===== config.mk =====
export PLATFORM = asap7
export DESIGN_NAME = fpmul_pipe
export DESIGN_NICKNAME = d
export VERILOG_FILES = /design/src/rtl/fpmul_pipe.sv
export SDC_FILE = /design/constraint.sdc
export NUM_CORES = 2
export LEC_CHECK = 0
export BUFFER_PORTS_ARGS = -buffer_cell BUFx2_ASAP7_75t_R
export CAP_MARGIN = 20
export CELL_PAD_IN_SITES_DETAIL_PLACEMENT = 0
export CELL_PAD_IN_SITES_GLOBAL_PLACEMENT = 1
export CORE_ASPECT_RATIO = 0.7
export CORE_MARGIN = 1
export CORE_UTILIZATION = 45
export CORNER = WC
export CTS_CLUSTER_SIZE = 24
export DETAILED_ROUTE_END_ITERATION = 12
export PLACE_DENSITY_LB_ADDON = 0.1
export SLEW_MARGIN = 10
export SYNTH_ARGS = -nofsm -noshare
export SYNTH_HDL_FRONTEND = slang
export SYNTH_SLANG_ARGS = --single-unit
export TNS_END_PERCENT = 100

===== constraint.sdc =====
# times in ps, capacitances in fF
create_clock -name clk -period 1570 [get_ports clk]
set_input_delay 235.5 -clock clk [delete_from_list [all_inputs] [get_ports clk]]
set_output_delay 235.5 -clock clk [all_outputs]
set_load 1 [all_outputs]

===== src/rtl/fpmul_pipe.sv =====
// Three-stage pipelined binary32 multiplier, round-to-nearest-even, DAZ/FTZ.
// Optional FPMUL_FLAGS_EN adds flags[3:0] = {invalid, overflow, underflow, inexact}.
module fpmul_pipe #(
  parameter int unsigned EXP_W = 8,
  parameter int unsigned MAN_W = 23,
  localparam int unsigned DW = 1 + EXP_W + MAN_W
) (
  input  logic          clk,
  input  logic          rst_n,
  input  logic [DW-1:0] mdat1,
  input  logic [DW-1:0] mdat2,
  output logic [DW-1:0] odat
`ifdef FPMUL_FLAGS_EN
  ,
  output logic [3:0]    flags
`endif
);

  localparam int unsigned SW      = MAN_W + 1;
  localparam int unsigned PW      = 2 * SW;
  localparam int unsigned EW2     = EXP_W + 2;
  localparam int unsigned BIAS    = 2**(EXP_W-1) - 1;
  localparam int unsigned EXP_MAX = 2**EXP_W - 1;

  // Stage 1 operand classification
  logic [EXP_W-1:0] exp_a, exp_b;
  logic [MAN_W-1:0] frac_a, frac_b;
  logic             nan_a, nan_b, inf_a, inf_b, zero_a, zero_b;

  assign exp_a  = mdat1[DW-2 -: EXP_W];
  assign exp_b  = mdat2[DW-2 -: EXP_W];
  assign frac_a = mdat1[MAN_W-1:0];
  assign frac_b = mdat2[MAN_W-1:0];
  assign nan_a  = (&exp_a) & (|frac_a);
  assign nan_b  = (&exp_b) & (|frac_b);
  assign inf_a  = (&exp_a) & ~(|frac_a);
  assign inf_b  = (&exp_b) & ~(|frac_b);
  assign zero_a = (exp_a == '0);
  assign zero_b = (exp_b == '0);

  logic             s1_sign, s1_invalid, s1_inf, s1_zero;
  logic [EXP_W-1:0] s1_exp_a, s1_exp_b;
  logic [SW-1:0]    s1_sig_a, s1_sig_b;

  always_ff @(posedge clk) begin
    if (!rst_n) begin
      s1_sign    <= 1'b0;
      s1_invalid <= 1'b0;
      s1_inf     <= 1'b0;
      s1_zero    <= 1'b0;
      s1_exp_a   <= '0;
      s1_exp_b   <= '0;
      s1_sig_a   <= '0;
      s1_sig_b   <= '0;
    end else begin
      s1_sign    <= mdat1[DW-1] ^ mdat2[DW-1];
      s1_invalid <= nan_a | nan_b | (inf_a & zero_b) | (inf_b & zero_a);
      s1_inf     <= inf_a | inf_b;
      s1_zero    <= zero_a | zero_b;
      s1_exp_a   <= exp_a;
      s1_exp_b   <= exp_b;
      s1_sig_a   <= {1'b1, frac_a};
      s1_sig_b   <= {1'b1, frac_b};
    end
  end

  // Stage 2: mantissa product and biased exponent sum
  logic           s2_sign, s2_invalid, s2_inf, s2_zero;
  logic [EW2-1:0] s2_exp;
  logic [PW-1:0]  s2_prod;

  always_ff @(posedge clk) begin
    if (!rst_n) begin
      s2_sign    <= 1'b0;
      s2_invalid <= 1'b0;
      s2_inf     <= 1'b0;
      s2_zero    <= 1'b0;
      s2_exp     <= '0;
      s2_prod    <= '0;
    end else begin
      s2_sign    <= s1_sign;
      s2_invalid <= s1_invalid;
      s2_inf     <= s1_inf;
      s2_zero    <= s1_zero;
      s2_exp     <= EW2'(s1_exp_a) + EW2'(s1_exp_b) - EW2'(BIAS);
      s2_prod    <= PW'(s1_sig_a) * PW'(s1_sig_b);
    end
  end

  // Stage 3: normalize, round, range-check and pack
  logic [PW-2:0]    p_n;
  logic [MAN_W-1:0] man, man_r;
  logic [MAN_W:0]   rnd;
  logic             guard, sticky, round_up;
  logic [EW2-1:0]   exp_n, exp_r;
  logic             ovf, unf;
  logic [DW-1:0]    res;

  always_comb begin
    p_n      = s2_prod[PW-1] ? s2_prod[PW-2:0] : {s2_prod[PW-3:0], 1'b0};
    exp_n    = s2_exp + EW2'(s2_prod[PW-1]);
    man      = p_n[PW-2 -: MAN_W];
    guard    = p_n[PW-2-MAN_W];
    sticky   = |p_n[PW-3-MAN_W:0];
    round_up = guard & (sticky | man[0]);
    rnd      = {1'b0, man} + (MAN_W+1)'(round_up);
    man_r    = rnd[MAN_W-1:0];
    exp_r    = exp_n + EW2'(rnd[MAN_W]);
    ovf      = ~exp_r[EW2-1] & (exp_r >= EW2'(EXP_MAX));
    unf      = exp_r[EW2-1] | (exp_r == '0);
    res      = {s2_sign, exp_r[EXP_W-1:0], man_r};
    if (s2_invalid)   res = {1'b0, {EXP_W{1'b1}}, 1'b1, {(MAN_W-1){1'b0}}};
    else if (s2_inf)  res = {s2_sign, {EXP_W{1'b1}}, {MAN_W{1'b0}}};
    else if (s2_zero) res = {s2_sign, {(DW-1){1'b0}}};
    else if (ovf)     res = {s2_sign, {EXP_W{1'b1}}, {MAN_W{1'b0}}};
    else if (unf)     res = {s2_sign, {(DW-1){1'b0}}};
  end

  always_ff @(posedge clk) begin
    if (!rst_n) odat <= '0;
    else        odat <= res;
  end

`ifdef FPMUL_FLAGS_EN
  logic normal_c;
  assign normal_c = ~s2_invalid & ~s2_inf & ~s2_zero;

  always_ff @(posedge clk) begin
    if (!rst_n) flags <= '0;
    else flags <= {s2_invalid,
                   normal_c & ovf,
                   normal_c & ~ovf & unf,
                   normal_c & (guard | sticky | ovf | unf)};
  end
`endif

endmodule


==> results.cfg <==
[logic_synthesis]
syn_area_um2 = 362
async_flop_share_pct = 0
synth_ff_type = DFFHQNx1
synth_cell_type_count = 48
synth_seq_cells = 161
ys_seq_area_share_pct = 13.0
syn-instance-count = 3309
syn-num-nets = 3854
synth_top_area_share_pct = 27.0
synth_area_leader_cell = FAx1
yosysWarningCount = 1
avgSynthCellArea_um2 = 0.110
ys_top_cells_by_area = FAx1, NOR2x1, DFFHQNx1, INVx1, XNOR2x2

[grt]
grt_pass1_wl_um = 13000
grt_max_degree = 74
grt-ovfl-total = 0
gr-usage-all-layers_pct = 11.1
grt_pass1_vias = 24000

[drt]
antenna_left = 0
wl_per_cell_um = 2.29
num_vias = 24300
drtIter0Drc = 500
totalWireLength_um = 8260
drc_errors = 0
viasPerCell = 6.72
drt-pass1-iter-count = 4

[clocking]
ctsHtreeMaxLevel = 4
cts-root-buf = BUFx8
path_clk_slew_ps = 20
cts_hold_buf = 0
clock_latency_ps = 121
postCtsSetupBuffers = 0
post_cts_resized = 0
cts_inserted_buffers = 17
cts.sinks = 161
cts_tree = built
clock_path_buffers = 2

[hold_path]
hp-class = register to register

[worst_setup_path]
path_class = register to register
cp-end-kind = register
worstPathRequired_ps = 1661
timing.reg2reg.setup_slack_ps = 32
crit_chain = BUFx3 > NOR2x1 > FAx1 > INVx1 > FAx1 > XNOR2x2 > XNOR2x2 > NOR2x1 > FAx1 > XOR2x2 > FAx1 > INVx1 > FAx1 > MAJx2 > OA211x2 > OR5x1 > AO21x1 > AO21x1 > OA21x2 > OA211x2 > OA21x2 > XNOR2x2 > AND2x2
crit_fanout = 23
arrival_ps = 1628
cp_top_family = adder cells
cpPeakStageDelay_ps = 131
crit_top_cell = FAx1
critPathLaunchType = register
timing.critical_path.buf_inv = 3
slowest_stage = FAx1

[pwr]
switching_share_pct = 42.3
power.internal_uw = 467
leakage_nw = 4360
clockPowerShare_pct = 14.4
powerDensity_mw_per_mm2 = 2130
ir_drop_v = 0.00118
switching_power_uw = 346
totalPowerFinal_uw = 817
p_comb_share_pct = 68.8
p_seq_share_pct = 16.7

[timing]
setup_violations = 0
grt_setup_unrepaired = yes
min_period_ps = 1538
finalHoldViolations = 0
slew_headroom_pct = 30.3
fmax_mhz = 650
slew_violations = 0
worst_slew_pin_slew_ps = 223
period_share_pct = 97.9
finalSetupTns_ps = 0
fin_worst_skew_ps = 15.6

[floorplanning]
die_h_um = 25.7
core-area_um2 = 795
pin_count = 98
die_x_um = 35.9
start_util_pct = 45.6
rows = 87
die_area_um2 = 925

[finish]
fill_cells = 4499
nets = 3927
diodes = 0
syn2layout_area_growth_pct = 5.91
drive_gt1_share_pct = 27.8

[placement]
hpwlAfterDp_um = 7010
gp_congestion = 0.602
io_buffers = 97

[flow_run]
drv_cap = 0

[run_status]
status = finished, final reports clean
[final timing paths]
path | depth (start not counted) | to | from
setup / recovery | 23 | s2_prod[41] | s1_sig_a[6]
hold / removal | 1 | s2_invalid | s1_invalid
setup reg to reg | 23 | s2_prod[41] | s1_sig_a[6]
hold reg to reg | 1 | s2_invalid | s1_invalid
[routing by layer]
| metal | up-vias | global-route usage (%) | routed length, um |
|---|---|---|---|
| M7 | - | 0.0481 | 4 |
| M4 | 149 | 1.88 | 562 |
| M6 | 2 | 0.00667 | 0 |
| M5 | 2 | 1.92 | 201 |
| M3 | 1192 | 22.6 | 4180 |
| M2 | 14300 | 27.2 | 3320 |
| M1 | 8600 | - | - |
[cell usage in the layout, fill, tap and decap left out, drive strengths merged, types with 27 or more instances in the layout]
cell type	Yosys	layout
MAJ	41	41
AND3	27	27
XOR2	96	96
XNOR2	137	137
DFFHQN	161	161
OA21	60	60
AO21	58	58
FA	479	479
NAND2	60	60
BUF	180	254
NOR2	646	646
AND2	177	177
OR3	61	61
INV	897	903
OR2	77	77
[Yosys cell counts (2+ instances only)]
cell      instances
AND4x1            9
AO32x1            6
AOI211x1          4
AND5x1            6
AOI21x1          20
NAND2x1          60
OR2x2            75
OA31x2            3
AO21x1           57
OR3x1            60
NAND3x1           3
BUFx2           174
BUFx6f            3
OA221x2           2
OR5x1            12
OR2x4             2
NOR2x1          646
MAJx2            41
XOR2x2           96
OA211x2          20
AOI221x1          2
FAx1            479
INVx2             2
AOI22x1           2
OAI21x1          18
AND2x2          176
AO221x1           3
AO22x1            6
INVx1           895
OR4x1            19
DFFHQNx1        161
AND3x1           26
XNOR2x2         137
NOR3x1            5
OA22x2            7
OA21x2           60
[cell families (layout without fill, tap and decap cells)]
group,Yosys count,count (layout),share of synthesized area (%)
flops,161,161,13.0
compound gates,214,214,6.59
fa+ha+maj,520,520,28.5
buf+inv,1077,1163,14.5
xor+xnor,233,233,10.3
simple gates,1104,1104,27.1
[power groups by stage]
stage               Clock (mW)  Combinational (mW)  Sequential, mW
floorplan                    0               0.496           0.131
global placement             0               0.558           0.140
detailed placement           0               0.559           0.140
CTS                      0.119               0.561           0.137
global route             0.123               0.591           0.138
finish                   0.118               0.562           0.137
[registers in the layout, summed over array words and instances, names as in the netlist, 8 cells and up]
signal and flops:
s2_prod 48, s1_sig_b 23, s2_exp 10, s1_exp_b 8
s1_exp_a 8, odat 32, s1_sig_a 24
[metrics by stage]
| stage | util (%) | instance area [um2] | instances | setup slack [ps] | hold WS [ps] |
|---|---|---|---|---|---|
| 3_3_place_gp | 47.0 | 373 | 3562 | 42.1 | 72.0 |
| 4_1_cts | 48.1 | 382 | 3594 | 30.2 | 67.5 |
| 6_report | 48.3 | 384 | 3613 | 32.3 | 66.4 |
| 5_1_grt | 48.3 | 384 | 3613 | -16.8 | 69.7 |
| 3_5_place_dp | 47.0 | 373 | 3562 | 25.8 | 73.0 |
| 2_1_floorplan | - | 362 | 3309 | 4.81 | 71.7 |
[layout make-up]
class	instances	area [um2]	share of cell area, %
clock inverters	12	2.57	0.669
well taps	218	6.36	1.66
clock buffers	20	6.25	1.63
multi-input cells	2071	263	68.5
inverters	897	39.3	10.2
repair buffers	234	19.0	4.95
flip-flops and latches	161	47.7	12.4
Power figures use the tool's default switching activity.
